File: src/rtl/instr_encoder.sv
// instr_encoder: re-encodes a decoded instruction into an RV32I/Zicsr machine word
// and buffers the result in a small output FIFO. Each entry carries an illegal flag.
package instruction;
    typedef enum logic [5:0] {
        OP_LUI, OP_AUIPC, OP_JAL, OP_JALR,
        OP_BEQ, OP_BNE, OP_BLT, OP_BGE, OP_BLTU, OP_BGEU,
        OP_LB, OP_LH, OP_LW, OP_LBU, OP_LHU,
        OP_SB, OP_SH, OP_SW,
        OP_ADDI, OP_SLTI, OP_SLTIU, OP_XORI, OP_ORI, OP_ANDI,
        OP_SLLI, OP_SRLI, OP_SRAI,
        OP_ADD, OP_SUB, OP_SLL, OP_SLT, OP_SLTU, OP_XOR, OP_SRL, OP_SRA, OP_OR, OP_AND,
        OP_FENCE, OP_ECALL, OP_EBREAK, OP_MRET, OP_WFI,
        OP_CSRRW, OP_CSRRS, OP_CSRRC, OP_CSRRWI, OP_CSRRSI, OP_CSRRCI,
        OP_INVALID
    } op_e;

    typedef struct packed {
        op_e         op;
        logic [4:0]  rd;
        logic [4:0]  rs1;
        logic [4:0]  rs2;
        logic [11:0] csr;
        logic [31:0] imm;
    } t;
endpackage

module instr_encoder #(
    parameter int DEPTH = 2,
    parameter int CNT_W = 32
) (
    input  logic               clk,
    input  logic               rst_n,
    input  logic               in_valid,
    output logic               in_ready,
    input  instruction::t      in_instr,
    output logic               out_valid,
    input  logic               out_ready,
    output logic [31:0]        out_word,
    output logic               out_illegal,
    input  logic               flush,
    output logic [CNT_W-1:0]   encoded_count,
    output logic [CNT_W-1:0]   illegal_count
);
    import instruction::*;

    localparam int AW = (DEPTH > 1) ? $clog2(DEPTH) : 1;
    localparam logic [31:0] NOP_WORD = 32'h0000_0013;

    logic [31:0] imm;
    logic [4:0]  rd, rs1, rs2;
    logic [2:0]  f3;
    logic [6:0]  f7;
    logic        i_ok, b_ok, j_ok, u_ok, sh_ok;
    logic [31:0] raw_word;
    logic        enc_bad;
    logic [31:0] enc_word;

    assign imm = in_instr.imm;
    assign rd  = in_instr.rd;
    assign rs1 = in_instr.rs1;
    assign rs2 = in_instr.rs2;

    // Immediate range checks shared by the encoding classes.
    assign i_ok  = (imm[31:12] == {20{imm[11]}});
    assign b_ok  = (imm[31:13] == {19{imm[12]}}) && !imm[0];
    assign j_ok  = (imm[31:21] == {11{imm[20]}}) && !imm[0];
    assign u_ok  = (imm[11:0] == 12'h000);
    assign sh_ok = (imm[31:5] == 27'd0);

    // funct3/funct7 lookup per op; classes below only pick the field layout.
    always_comb begin
        f3 = 3'b000;
        f7 = 7'b0000000;
        case (in_instr.op)
            OP_BNE, OP_LH, OP_SH, OP_SLLI, OP_SLL, OP_CSRRW:      f3 = 3'b001;
            OP_LW, OP_SW, OP_SLTI, OP_SLT, OP_CSRRS:              f3 = 3'b010;
            OP_SLTIU, OP_SLTU, OP_CSRRC:                          f3 = 3'b011;
            OP_BLT, OP_LBU, OP_XORI, OP_XOR:                      f3 = 3'b100;
            OP_BGE, OP_LHU, OP_SRLI, OP_SRL, OP_CSRRWI:           f3 = 3'b101;
            OP_SRAI, OP_SRA:                                      f3 = 3'b101;
            OP_BLTU, OP_ORI, OP_OR, OP_CSRRSI:                    f3 = 3'b110;
            OP_BGEU, OP_ANDI, OP_AND, OP_CSRRCI:                  f3 = 3'b111;
            default:                                              f3 = 3'b000;
        endcase
        if (in_instr.op == OP_SUB || in_instr.op == OP_SRA || in_instr.op == OP_SRAI)
            f7 = 7'b0100000;
    end

    // Field packing by encoding class; unencodable words collapse to NOP.
    always_comb begin
        raw_word = NOP_WORD;
        enc_bad  = 1'b0;
        case (in_instr.op)
            OP_LUI:   begin raw_word = {imm[31:12], rd, 7'b0110111}; enc_bad = !u_ok; end
            OP_AUIPC: begin raw_word = {imm[31:12], rd, 7'b0010111}; enc_bad = !u_ok; end
            OP_JAL: begin
                raw_word = {imm[20], imm[10:1], imm[11], imm[19:12], rd, 7'b1101111};
                enc_bad  = !j_ok;
            end
            OP_JALR: begin raw_word = {imm[11:0], rs1, 3'b000, rd, 7'b1100111}; enc_bad = !i_ok; end
            OP_BEQ, OP_BNE, OP_BLT, OP_BGE, OP_BLTU, OP_BGEU: begin
                raw_word = {imm[12], imm[10:5], rs2, rs1, f3, imm[4:1], imm[11], 7'b1100011};
                enc_bad  = !b_ok;
            end
            OP_LB, OP_LH, OP_LW, OP_LBU, OP_LHU: begin
                raw_word = {imm[11:0], rs1, f3, rd, 7'b0000011};
                enc_bad  = !i_ok;
            end
            OP_SB, OP_SH, OP_SW: begin
                raw_word = {imm[11:5], rs2, rs1, f3, imm[4:0], 7'b0100011};
                enc_bad  = !i_ok;
            end
            OP_ADDI, OP_SLTI, OP_SLTIU, OP_XORI, OP_ORI, OP_ANDI: begin
                raw_word = {imm[11:0], rs1, f3, rd, 7'b0010011};
                enc_bad  = !i_ok;
            end
            OP_SLLI, OP_SRLI, OP_SRAI: begin
                raw_word = {f7, imm[4:0], rs1, f3, rd, 7'b0010011};
                enc_bad  = !sh_ok;
            end
            OP_ADD, OP_SUB, OP_SLL, OP_SLT, OP_SLTU, OP_XOR, OP_SRL, OP_SRA, OP_OR, OP_AND:
                raw_word = {f7, rs2, rs1, f3, rd, 7'b0110011};
            OP_FENCE: begin raw_word = {imm[11:0], rs1, 3'b000, rd, 7'b0001111}; enc_bad = !i_ok; end
            OP_ECALL:  raw_word = {12'h000, rs1, 3'b000, rd, 7'b1110011};
            OP_EBREAK: raw_word = {12'h001, rs1, 3'b000, rd, 7'b1110011};
            OP_MRET:   raw_word = {12'h302, rs1, 3'b000, rd, 7'b1110011};
            OP_WFI:    raw_word = {12'h105, rs1, 3'b000, rd, 7'b1110011};
            OP_CSRRW, OP_CSRRS, OP_CSRRC:
                raw_word = {in_instr.csr, rs1, f3, rd, 7'b1110011};
            OP_CSRRWI, OP_CSRRSI, OP_CSRRCI: begin
                raw_word = {in_instr.csr, imm[4:0], f3, rd, 7'b1110011};
                enc_bad  = !sh_ok;
            end
            default: enc_bad = 1'b1;
        endcase
    end

    assign enc_word = enc_bad ? NOP_WORD : raw_word;

    // ---------------- output FIFO ----------------
    logic [32:0]       mem_q [DEPTH];
    logic [AW-1:0]     wr_ptr_q, wr_ptr_d, rd_ptr_q, rd_ptr_d;
    logic [AW:0]       count_q, count_d;
    logic [31:0]       out_word_q, out_word_d;
    logic              out_ill_q, out_ill_d;
    logic [CNT_W-1:0]  enc_cnt_q, ill_cnt_q;
    logic              push, pop;

    assign in_ready    = (count_q < (AW+1)'(DEPTH));
    assign out_valid   = (count_q != '0);
    assign out_word    = out_word_q;
    assign out_illegal = out_ill_q;
    assign encoded_count = enc_cnt_q;
    assign illegal_count = ill_cnt_q;

    assign push = in_valid && in_ready && !flush;
    assign pop  = out_valid && out_ready && !flush;

    // Storage array, written on push; no reset so it maps onto plain RAM.
    always_ff @(posedge clk) begin
        if (push)
            mem_q[wr_ptr_q] <= {enc_bad, enc_word};
    end

    // Next pointers/count and next head word; a push into an empty slot bypasses the array.
    always_comb begin
        wr_ptr_d   = wr_ptr_q;
        rd_ptr_d   = rd_ptr_q;
        count_d    = count_q;
        out_word_d = out_word_q;
        out_ill_d  = out_ill_q;
        if (flush) begin
            wr_ptr_d = '0;
            rd_ptr_d = '0;
            count_d  = '0;
        end else begin
            if (push) wr_ptr_d = wr_ptr_q + 1'b1;
            if (pop)  rd_ptr_d = rd_ptr_q + 1'b1;
            case ({push, pop})
                2'b10:   count_d = count_q + 1'b1;
                2'b01:   count_d = count_q - 1'b1;
                default: count_d = count_q;
            endcase
            if (count_d != '0) begin
                if (push && (wr_ptr_q == rd_ptr_d)) begin
                    out_word_d = enc_word;
                    out_ill_d  = enc_bad;
                end else begin
                    out_word_d = mem_q[rd_ptr_d][31:0];
                    out_ill_d  = mem_q[rd_ptr_d][32];
                end
            end
        end
    end

    // Control state, registered head and statistics counters.
    always_ff @(posedge clk or negedge rst_n) begin
        if (!rst_n) begin
            wr_ptr_q   <= '0;
            rd_ptr_q   <= '0;
            count_q    <= '0;
            out_word_q <= '0;
            out_ill_q  <= 1'b0;
            enc_cnt_q  <= '0;
            ill_cnt_q  <= '0;
        end else begin
            wr_ptr_q   <= wr_ptr_d;
            rd_ptr_q   <= rd_ptr_d;
            count_q    <= count_d;
            out_word_q <= out_word_d;
            out_ill_q  <= out_ill_d;
            if (push) begin
                enc_cnt_q <= enc_cnt_q + 1'b1;
                if (enc_bad) ill_cnt_q <= ill_cnt_q + 1'b1;
            end
        end
    end
endmodule

File: config.mk
export PLATFORM = ihp-sg13g2
export DESIGN_NAME = instr_encoder
export DESIGN_NICKNAME = d
export VERILOG_FILES = /design/src/rtl/instr_encoder.sv
export SDC_FILE = /design/constraint.sdc
export NUM_CORES = 1
export LEC_CHECK = 0
export ABC_AREA = 1
export BUFFER_PORTS_ARGS = -buffer_cell sg13g2_buf_2
export CAP_MARGIN = 25
export CORE_MARGIN = 22
export CORE_UTILIZATION = 57
export DETAILED_ROUTE_END_ITERATION = 8
export PLACE_DENSITY = 0.83
export SYNTH_ARGS = -nofsm -noshare
export SYNTH_HDL_FRONTEND = slang
export SYNTH_SLANG_ARGS = --single-unit
File: constraint.sdc
create_clock -name clk -period 2.5 [get_ports clk]
set_input_delay 0.375 -clock clk [delete_from_list [all_inputs] [get_ports clk]]
set_output_delay 0.375 -clock clk [all_outputs]
set_load 0.005 [all_outputs]
==> flow_metrics.tcl, run 1 <==
set metrics [dict create \
    run_status "finished, violations left" \
    violations "max-fanout violations" \
    cts_made_buffers 49 \
    dieArea_mm2 0.0445 \
    cts_resized 0 \
    leakagePower_nw 637 \
    ir_drop_mv 8.08 \
    antenna_found_initial 0 \
    die_w_um 211 \
    area_growth_pct 22.9 \
    final_layout_size_suffix_gt1_share_pct 19.8 \
    syn_area_mm2 0.0159 \
    clock_path_buffers 3 \
    maxSlewHeadroom_pct 87.1 \
    place.gp.congestion 0.597 \
    cts_root_buffer "buf_8" \
    insertion_delay_ps 370 \
    finalNetCount 1451 \
    slew_violations 0 \
    synth.distinct_cells 34 \
    grt_max_degree 17 \
    synth_top_area_share_pct 49.9 \
    fin_setup_tns_ps 0 \
    synthMuxAreaShare_pct 0.685 \
    yosysWarnings 1 \
    path_class "reg2reg" \
    cts-htree-levels 5 \
    clock_sinks 162 \
    synth-compound-area-share_pct 10.5 \
    cts_setup_buffers 0 \
    postRouteAntennaNets 0 \
    dp_slack_ps 136 \
    ys_ff_latch 162 \
    yosys.area.top_type "dfrbpq_1" \
    drv_fanout 1 \
    die-height_um 211 \
    avgSynthCellArea_um2 14.9 \
    final_common_cell "nand2_1" \
    rsz0062_at_grt "false" \
    track_usage_pct 10.3 \
    tightest_slew_ps 323 \
    metal2_length_um 17400 \
    clock.fmax_ghz 0.459 \
    routedWlPerCell_um 24.9 \
    port_buffers 168 \
    route.metal3.wl_um 15500 \
    synth_xor_area_share_pct 4.84 \
    drc 0 \
    gr-total-overflow 0 \
    holdBufCountCts 0 \
    synth_cells 1070 \
    final_cell_mix "176 x nand2_1, 173 x buf_2, 162 x dfrbpq_1, 135 x nor2_1, 102 x nand3_1" \
    taps 0 \
    dp_hpwl_um 27600 \
    drt-pass1-iter-count 4 \
    via_per_inst 5.88 \
    rows 44 \
    timing.final.crit_share_pct 87.2 \
    fp.coreArea_mm2 0.0277 \
    synth-simple-area-share_pct 27.6 \
    first_iter_violations 386 \
    finalCriticalPeriod_ps 2180 \
    start_util_pct 57.4 \
    vias 8127 \
    startpoint_type "register" \
    min_path_type "in2reg" \
    clk_pin_slew_worst_paths_ps 20 \
    fin_worst_skew_ps 7.88 \
    worstSetupEndpointType "register" \
    ios 169 \
    grt_pass1_vias 8150 \
    setup_slack_ps 320 \
    crit_path_max_fanout 6 \
    finalSetupViolations 0 \
    drt_wl_total_um 34400 \
    synthTopCellsByArea "dfrbpq_1 50%, nand2_1 8.0%, nor2_1 6.2%" \
    synth_comb_area_leader "simple AND/OR/NAND/NOR gates" \
    n_antenna_cell 0 \
    power_density_mw_per_mm2 457 \
    required_ps 2750 \
    finalPower_mw 8.94 \
    cts_tree "done" \
    hold_viol 0 \
    crit_arrival_ps 2430 \
    routed-wl-metal4_um 1430 \
    ys_seq_area_share_pct 49.9 \
    cap_violations 0 \
    grt_pass1_wl_um 53400 \
]
==> critical path: stages, from the launching register on <==
cell	delay, ps
dfrbpq_1	220
inv_8	30
nand2_2	70
nor2_2	190
nand2_2	100
nor2b_2	80
nand2_1	90
nor2b_1	110
and2_1	140
nand2_2	60
nor2_1	110
nand2_1	120
nor2b_2	90
nand2_2	70
nor2b_2	70
nand2_1	90
nor2b_2	90
nand2_2	70
nor2b_2	80
nand2_1	70
xnor2_1	90
==> synth_stat cells <==
library cell,number
mux2_1,6
and2_1,2
inv_2,6
xor2_1,20
a21o_1,9
nand2b_1,15
nor2_2,9
nor3_1,16
inv_1,86
nor4_2,1
buf_4,2
a221oi_1,7
buf_8,4
a21oi_2,1
a22oi_1,10
inv_8,1
xnor2_1,33
inv_4,3
nor3_2,4
buf_1,45
nand3_1,102
a21oi_1,91
nor2_1,135
nand3b_1,5
nand2_2,18
nor4_1,4
or2_1,2
dfrbpq_1,162
o21ai_1,56
nor2b_2,9
nor2b_1,12
nand4_1,17
tiehi,1
nand2_1,176
==> stage by stage <==
stage,cells,util [%],area [µm²],hold WS (ps)
after floorplan,1131,-,16300,268
after global placement,1330,65.1,18000,269
after detailed placement,1330,65.1,18000,270
after CTS,1381,70.5,19500,146
after global routing,1381,70.5,19500,152
final,1381,70.5,19500,169
==> cell type report <==
type | count | area, µm²
clock buffers | 49 | 1500
clock inverters | 2 | 10.9
fillers | 1320 | 8160
inverters | 96 | 562
multi-input cells | 760 | 6950
flip-flops and latches | 162 | 7940
tie cells | 62 | 450
repair buffers | 250 | 2130
==> worst paths after layout <==
check / start / endpoint / slack (ps) / cells past startpoint
hold reg to reg: illegal_count[31] / illegal_count[31] / 270 / 1
setup / recovery: count_q[1] / encoded_count[16] / 320 / 20
hold / removal: flush / rd_ptr_q / 170 / 2
min in group asynchronous: rst_n / illegal_count[5] / 400 / 2
max in group asynchronous: rst_n / encoded_count[11] / 1620 / 4
setup reg to reg: count_q[1] / encoded_count[16] / 320 / 20
==> cell families (layout without fill, tap and decap cells) <==
family | Yosys count | in the layout
AOI/OAI and AO/OA | 174 | 174
xor gates and xnor gates | 53 | 53
buffers and inverters | 147 | 397
DFF | 162 | 162
muxes | 6 | 6
other | 1 | 62
and+or+nand+nor | 527 | 527
==> flip-flops by register name, summed over array words and instances, names as in the netlist <==
register / count
wr_ptr_q: 1
mem_q: 62
out_illegal: 1
out_word: 31
illegal_count: 32
encoded_count: 32
count_q: 2
rd_ptr_q: 1
==> where the power goes <==
| group | internal (mW) | switching, mW | total (mW) |
|---|---|---|---|
| clock | 1.90 | 0.841 | 2.74 |
| sequential | 4.51 | 0.276 | 4.78 |
| combinational | 0.629 | 0.787 | 1.42 |
==> per-layer routing <==
layer / vias up / share of wire, % / GRT usage (%)
Metal1: 4188 / - / -
Metal4: 0 / 4.2 / 0.190
Metal5: - / 0 / 0
Metal3: 242 / 45 / 16.6
Metal2: 3697 / 51 / 25.2
Power figures use the tool's default switching activity.
==> run 2, diff against run 1 <==
--- a/config.mk
+++ b/config.mk
@@ -8,7 +8,7 @@
 export ABC_AREA = 1
 export BUFFER_PORTS_ARGS = -buffer_cell sg13g2_buf_2
 export CAP_MARGIN = 25
-export CORE_MARGIN = 22
+export CORE_MARGIN = 35
 export CORE_UTILIZATION = 57
 export DETAILED_ROUTE_END_ITERATION = 8
 export PLACE_DENSITY = 0.83
==> run 2 against run 1 <==
Hold slack improved by 0.84 ps. Critical path depth shrank 3. Clock skew increased by 1.2 ps. Flip-flop and latch count is the same. Global-route usage shrank 1.4 points. Highest routed layer is now Metal5. The run still ends with max-fanout violations unresolved.
==> flow_metrics.tcl, run 2 (synthesized netlist as in run 1, its figures left out) <==
set metrics [dict create \
    run_status "finished, violations left" \
    routedWlPerCell_um 27.5 \
    grt_pass1_wl_um 57200 \
    area_growth_pct 23.0 \
    die-height_um 237 \
    ff_latch_area_mm2 0.00794 \
    layoutNonFillerInstCount 1382 \
    hold_viol 0 \
    rsz0062_at_grt "false" \
    dp.cells 1328 \
    pwr-share-clk_pct 30.4 \
    required_ps 2740 \
    postRouteAntennaNets 0 \
    drt-pass1-iter-count 5 \
    drt_wl_total_um 38100 \
    cts_root_buffer "buf_8" \
    crit_arrival_ps 2450 \
    finalCriticalPeriod_ps 2200 \
    r2r-end "encoded_count[31]" \
    power_density_mw_per_mm2 460 \
    gr-total-overflow 0 \
    p_comb_share_pct 16.3 \
    fin_setup_tns_ps 0 \
    min_path_type "in2reg" \
    final_cell_mix "176 x nand2_1, 172 x buf_2, 162 x dfrbpq_1, 135 x nor2_1, 102 x nand3_1" \
    timing.final.crit_share_pct 88.1 \
    slew_violations 0 \
    violations "max-fanout violations" \
    p_int_mw 7.03 \
    reg2reg_from "count_q[1]" \
    first_iter_violations 435 \
    fp.coreArea_mm2 0.0271 \
    ir_drop_mv 11.5 \
    hold_path_startpoint "flush" \
    die_w_um 237 \
    start_util_pct 58.7 \
    place.gp.congestion 0.566 \
    hold-path-endpoint "rd_ptr_q" \
    drv_fanout 1 \
    insertion_delay_ps 370 \
    ios 169 \
    vias 8191 \
    taps 0 \
    ff2ff_setup_slack_ps 300 \
    clk_pin_slew_worst_paths_ps 30 \
    startpoint_type "register" \
    clock_sinks 162 \
    clock.fmax_ghz 0.454 \
    nFillCells 1272 \
    rows 43 \
    crit_path_max_fanout 4 \
    dp_hpwl_um 30400 \
    drc 0 \
    track_usage_pct 8.84 \
    worstSetupEndpointType "register" \
    via_per_inst 5.93 \
    switchingPower_mw 1.96 \
    multi_input_area_mm2 0.00695 \
    n_antenna_cell 0 \
    path_class "reg2reg" \
    dieArea_mm2 0.0562 \
    cts_tree "done" \
    min_path_cells 2 \
    holdBufCountCts 0 \
    grt_pass1_vias 8298 \
    finalNetCount 1452 \
    maxSlewHeadroom_pct 85.8 \
    tightest_slew_ps 355 \
    regMostFlops "mem_q" \
    cts-htree-levels 5 \
    switching_share_pct 21.8 \
    grt_max_degree 17 \
    fin_worst_skew_ps 9.08 \
    reg2reg_depth 17 \
    cts_made_buffers 49 \
    cap_violations 0 \
    final_common_cell "nand2_1" \
    seqPwrFrac_pct 53.2 \
    finalSetupViolations 0 \
    clock_path_buffers 3 \
    largest_reg_flops 62 \
    leakagePower_nw 592 \
    final_layout_size_suffix_gt1_share_pct 19.9 \
    port_buffers 168 \
    antenna_found_initial 0 \
]
## run 2: worst max-delay path by stage
stage	startpoint	endpoint	slack (ps)	cells after the start
2_1_floorplan	in_valid	encoded_count[16]	480	19
3_3_place_gp	in_valid	encoded_count[31]	210	16
3_5_place_dp	in_valid	encoded_count[16]	100	20
4_1_cts	count_q[1]	encoded_count[16]	220	20
5_1_grt	count_q[1]	encoded_count[16]	130	20
6_report	count_q[1]	encoded_count[31]	300	17
## run 2: routing by layer
layer / wire [µm] / track usage, % / up-vias
Metal5: 1 / 0 / -
Metal4: 1660 / 0.272 / 2
Metal3: 16700 / 13.9 / 241
Metal2: 19700 / 22.1 / 3752
Metal1: - / - / 4196
## run 2: metrics by stage
stage	hold WS [ps]	power, mW	setup slack, ps	instance area, µm²	utilization [%]
after floorplan	268	5.57	481	16300	-
after global placement	268	6.20	209	18000	66.5
after detailed placement	273	6.27	98.8	18000	66.5
after CTS	153	9.03	221	19500	72.1
after global routing	131	9.38	131	19600	72.3
final	169	8.99	296	19600	72.3
## run 2: layout make-up
| class | count | share of cell area (%) |
|---|---|---|
| clock buffers | 49 | 7.69 |
| repair buffers | 251 | 11.0 |
| flip-flops and latches | 162 | 40.6 |
| clock inverters | 2 | 0.0556 |
| tie cells | 62 | 2.30 |
| multi-input cells | 760 | 35.5 |
| inverters | 96 | 2.87 |
## run 2: timing repair
action | in CTS | in global routing
resized for setup | 0 | 0
setup buffers | 0 | 3
setup endpoints to repair | 0 | 1
## run 2: power groups by stage
stage	combinational, mW	clock [mW]	sequential [mW]
5_1_grt	1.66	2.88	4.85
3_5_place_dp	1.46	0	4.81
4_1_cts	1.48	2.75	4.79
6_report	1.47	2.74	4.79
2_1_floorplan	0.827	0	4.75
3_3_place_gp	1.42	0	4.79
## run 2: critical path: stages, from the launching register on
cell	delay (ps)
dfrbpq_1	230
inv_8	40
nand2_2	60
nor2_2	110
buf_8	110
inv_4	40
nor4_2	210
nand4_1	220
nand3b_1	210
nor2b_2	100
nand2_2	80
nor2b_2	90
inv_2	40
nor3_2	120
nand2_2	90
nor2b_2	100
nand3_1	120
xnor2_1	110
==> run 3, diff against run 2 <==
--- a/config.mk
+++ b/config.mk
@@ -12,6 +12,7 @@
 export CORE_UTILIZATION = 57
 export DETAILED_ROUTE_END_ITERATION = 8
 export PLACE_DENSITY = 0.83
+export REMOVE_ABC_BUFFERS = 1
 export SYNTH_ARGS = -nofsm -noshare
 export SYNTH_HDL_FRONTEND = slang
 export SYNTH_SLANG_ARGS = --single-unit
==> run 3 against run 2 <==
The flow still finishes with violations (max-fanout violations). Cell count is 0.22% higher. Register-to-register slack worse by 140 ps. Clock skew is 3.3 ps lower. Power is 0.26% higher. Global-route usage is 0.43 points higher. Cell area is 0.17% higher. Critical endpoint is now encoded_count[29]. Largest power group unchanged. Highest routed layer unchanged.
==> flow_metrics.tcl, run 3 (synthesized netlist as in run 1, its figures left out) <==
set metrics [dict create \
    worstSetupEndpointType "register" \
    finalCriticalPeriod_ps 2340 \
    fin_util_pct 72.4 \
    switchingPower_mw 1.98 \
    reg2reg_depth 16 \
    routedWlPerCell_um 28.5 \
    final_common_cell "nand2_1" \
    cap_violations 0 \
    gr-total-overflow 0 \
    place.gp.congestion 0.594 \
    finalNetCount 1455 \
    clk_pin_slew_worst_paths_ps 30 \
    fin_setup_tns_ps 0 \
    regMostFlops "mem_q" \
    n_antenna_cell 0 \
    path_class "reg2reg" \
    maxSlewHeadroom_pct 85.7 \
    crit_path_max_fanout 6 \
    hold-path-endpoint "rd_ptr_q" \
    cts_tree "done" \
    hold_slack_ps 169 \
    dp_hpwl_um 31200 \
    drv_fanout 1 \
    antenna_found_initial 0 \
    rsz0062_at_grt "false" \
    ir_drop_mv 4.68 \
    insertion_delay_ps 370 \
    reg2reg_from "count_q[1]" \
    dp_slack_ps 69.2 \
    cts_root_buffer "buf_8" \
    final_cell_mix "176 x nand2_1, 174 x buf_2, 162 x dfrbpq_1, 135 x nor2_1, 102 x nand3_1" \
    ios 169 \
    clock_path_buffers 3 \
    fin_worst_skew_ps 5.82 \
    grt_pass1_wl_um 59000 \
    min_path_type "in2reg" \
    postRouteAntennaNets 0 \
    timing.final.crit_share_pct 93.7 \
    min_path_cells 2 \
    drt-pass1-iter-count 5 \
    cts_setup_buffers 0 \
    grt_pass1_vias 8371 \
    clock.fmax_ghz 0.427 \
    die_w_um 237 \
    largest_reg_flops 62 \
    cts_made_buffers 49 \
    violations "max-fanout violations" \
    crit_arrival_ps 2590 \
    vias 8347 \
    holdBufCountCts 0 \
    p_comb_share_pct 16.4 \
    ff2ff_setup_slack_ps 160 \
    power_density_mw_per_mm2 460 \
    required_ps 2750 \
    dieArea_mm2 0.0562 \
    run_status "finished, violations left" \
    rows 43 \
    switching_share_pct 21.9 \
    seqPwrFrac_pct 53.1 \
    finalSetupViolations 0 \
    area_growth_pct 23.3 \
    first_iter_violations 574 \
    hold_path_startpoint "flush" \
    track_usage_pct 9.27 \
    nFillCells 1250 \
    p_int_mw 7.04 \
    dpl_cell_area_mm2 0.0181 \
    fp.coreArea_mm2 0.0271 \
    start_util_pct 58.7 \
    setup_slack_ps 158 \
    startpoint_type "register" \
    clock_sinks 162 \
    cts_resized 0 \
    pwr-share-clk_pct 30.5 \
    final_area_mm2 0.0196 \
    via_per_inst 6.03 \
    slew_violations 0 \
    r2r-end "encoded_count[29]" \
    drc 0 \
    grt_max_degree 17 \
    tightest_slew_ps 358 \
    cts-htree-levels 5 \
    port_buffers 168 \
    hold_viol 0 \
    final_layout_size_suffix_gt1_share_pct 20.1 \
    die-height_um 237 \
    taps 0 \
    leakagePower_nw 597 \
    drt_wl_total_um 39500 \
]
run 3: worst max-delay path by stage:
stage	from	to	slack, ps	cells after the start
final	count_q[1]	encoded_count[29]	160	16
after global routing	count_q[1]	encoded_count[29]	2	16
after CTS	count_q[1]	encoded_count[29]	180	16
after detailed placement	in_instr[59]	illegal_count[28]	70	16
after global placement	in_instr[59]	illegal_count[28]	150	16
after floorplan	out_ready	out_word[4]	-930	9
run 3: area by class of cell:
type	instances	area, µm²	area share, %
tie	62	450	2.30
clock buffer	49	1500	7.67
sequential	162	7940	40.5
timing repair buffer	254	2190	11.2
clock inverter	2	10.9	0.0555
multi-input combinational	760	6950	35.4
inverter	96	562	2.87
run 3: per-layer routing:
layer,track usage (%),wire (µm),vias to the layer above,part of all wire (%)
Metal3,15.5,18500,328,47
Metal1,-,-,4205,-
Metal5,0,39,-,0.099
Metal4,0.226,1880,11,4.8
Metal2,22.0,19100,3803,48
run 3: worst max-delay path: stages, from the launching register on:
cell and delay (ps):
dfrbpq_1 220, inv_8 40, nand2_2 60, nor2_2 200, inv_4 80, nor4_2 200
nand4_1 250, nand3b_1 220, nor2b_2 110, nand2_2 80, nor2b_2 120, inv_2 60
nor3_2 150, nand2_2 100, nor2b_2 120, nand2_1 100, xnor2_1 110
run 3: stage by stage:
stage	total power, mW	instances
detailed placement	6.29	1334
CTS	9.05	1385
global route	9.41	1385
floorplan	5.54	1080
finish	9.02	1385
global placement	6.22	1334
run 3: power groups by stage:
stage | combinational [mW] | clock [mW] | sequential, mW
3_5_place_dp | 1.47 | 0 | 4.81
6_report | 1.48 | 2.75 | 4.79
5_1_grt | 1.67 | 2.89 | 4.85
3_3_place_gp | 1.43 | 0 | 4.79
2_1_floorplan | 0.792 | 0 | 4.74
4_1_cts | 1.49 | 2.77 | 4.79
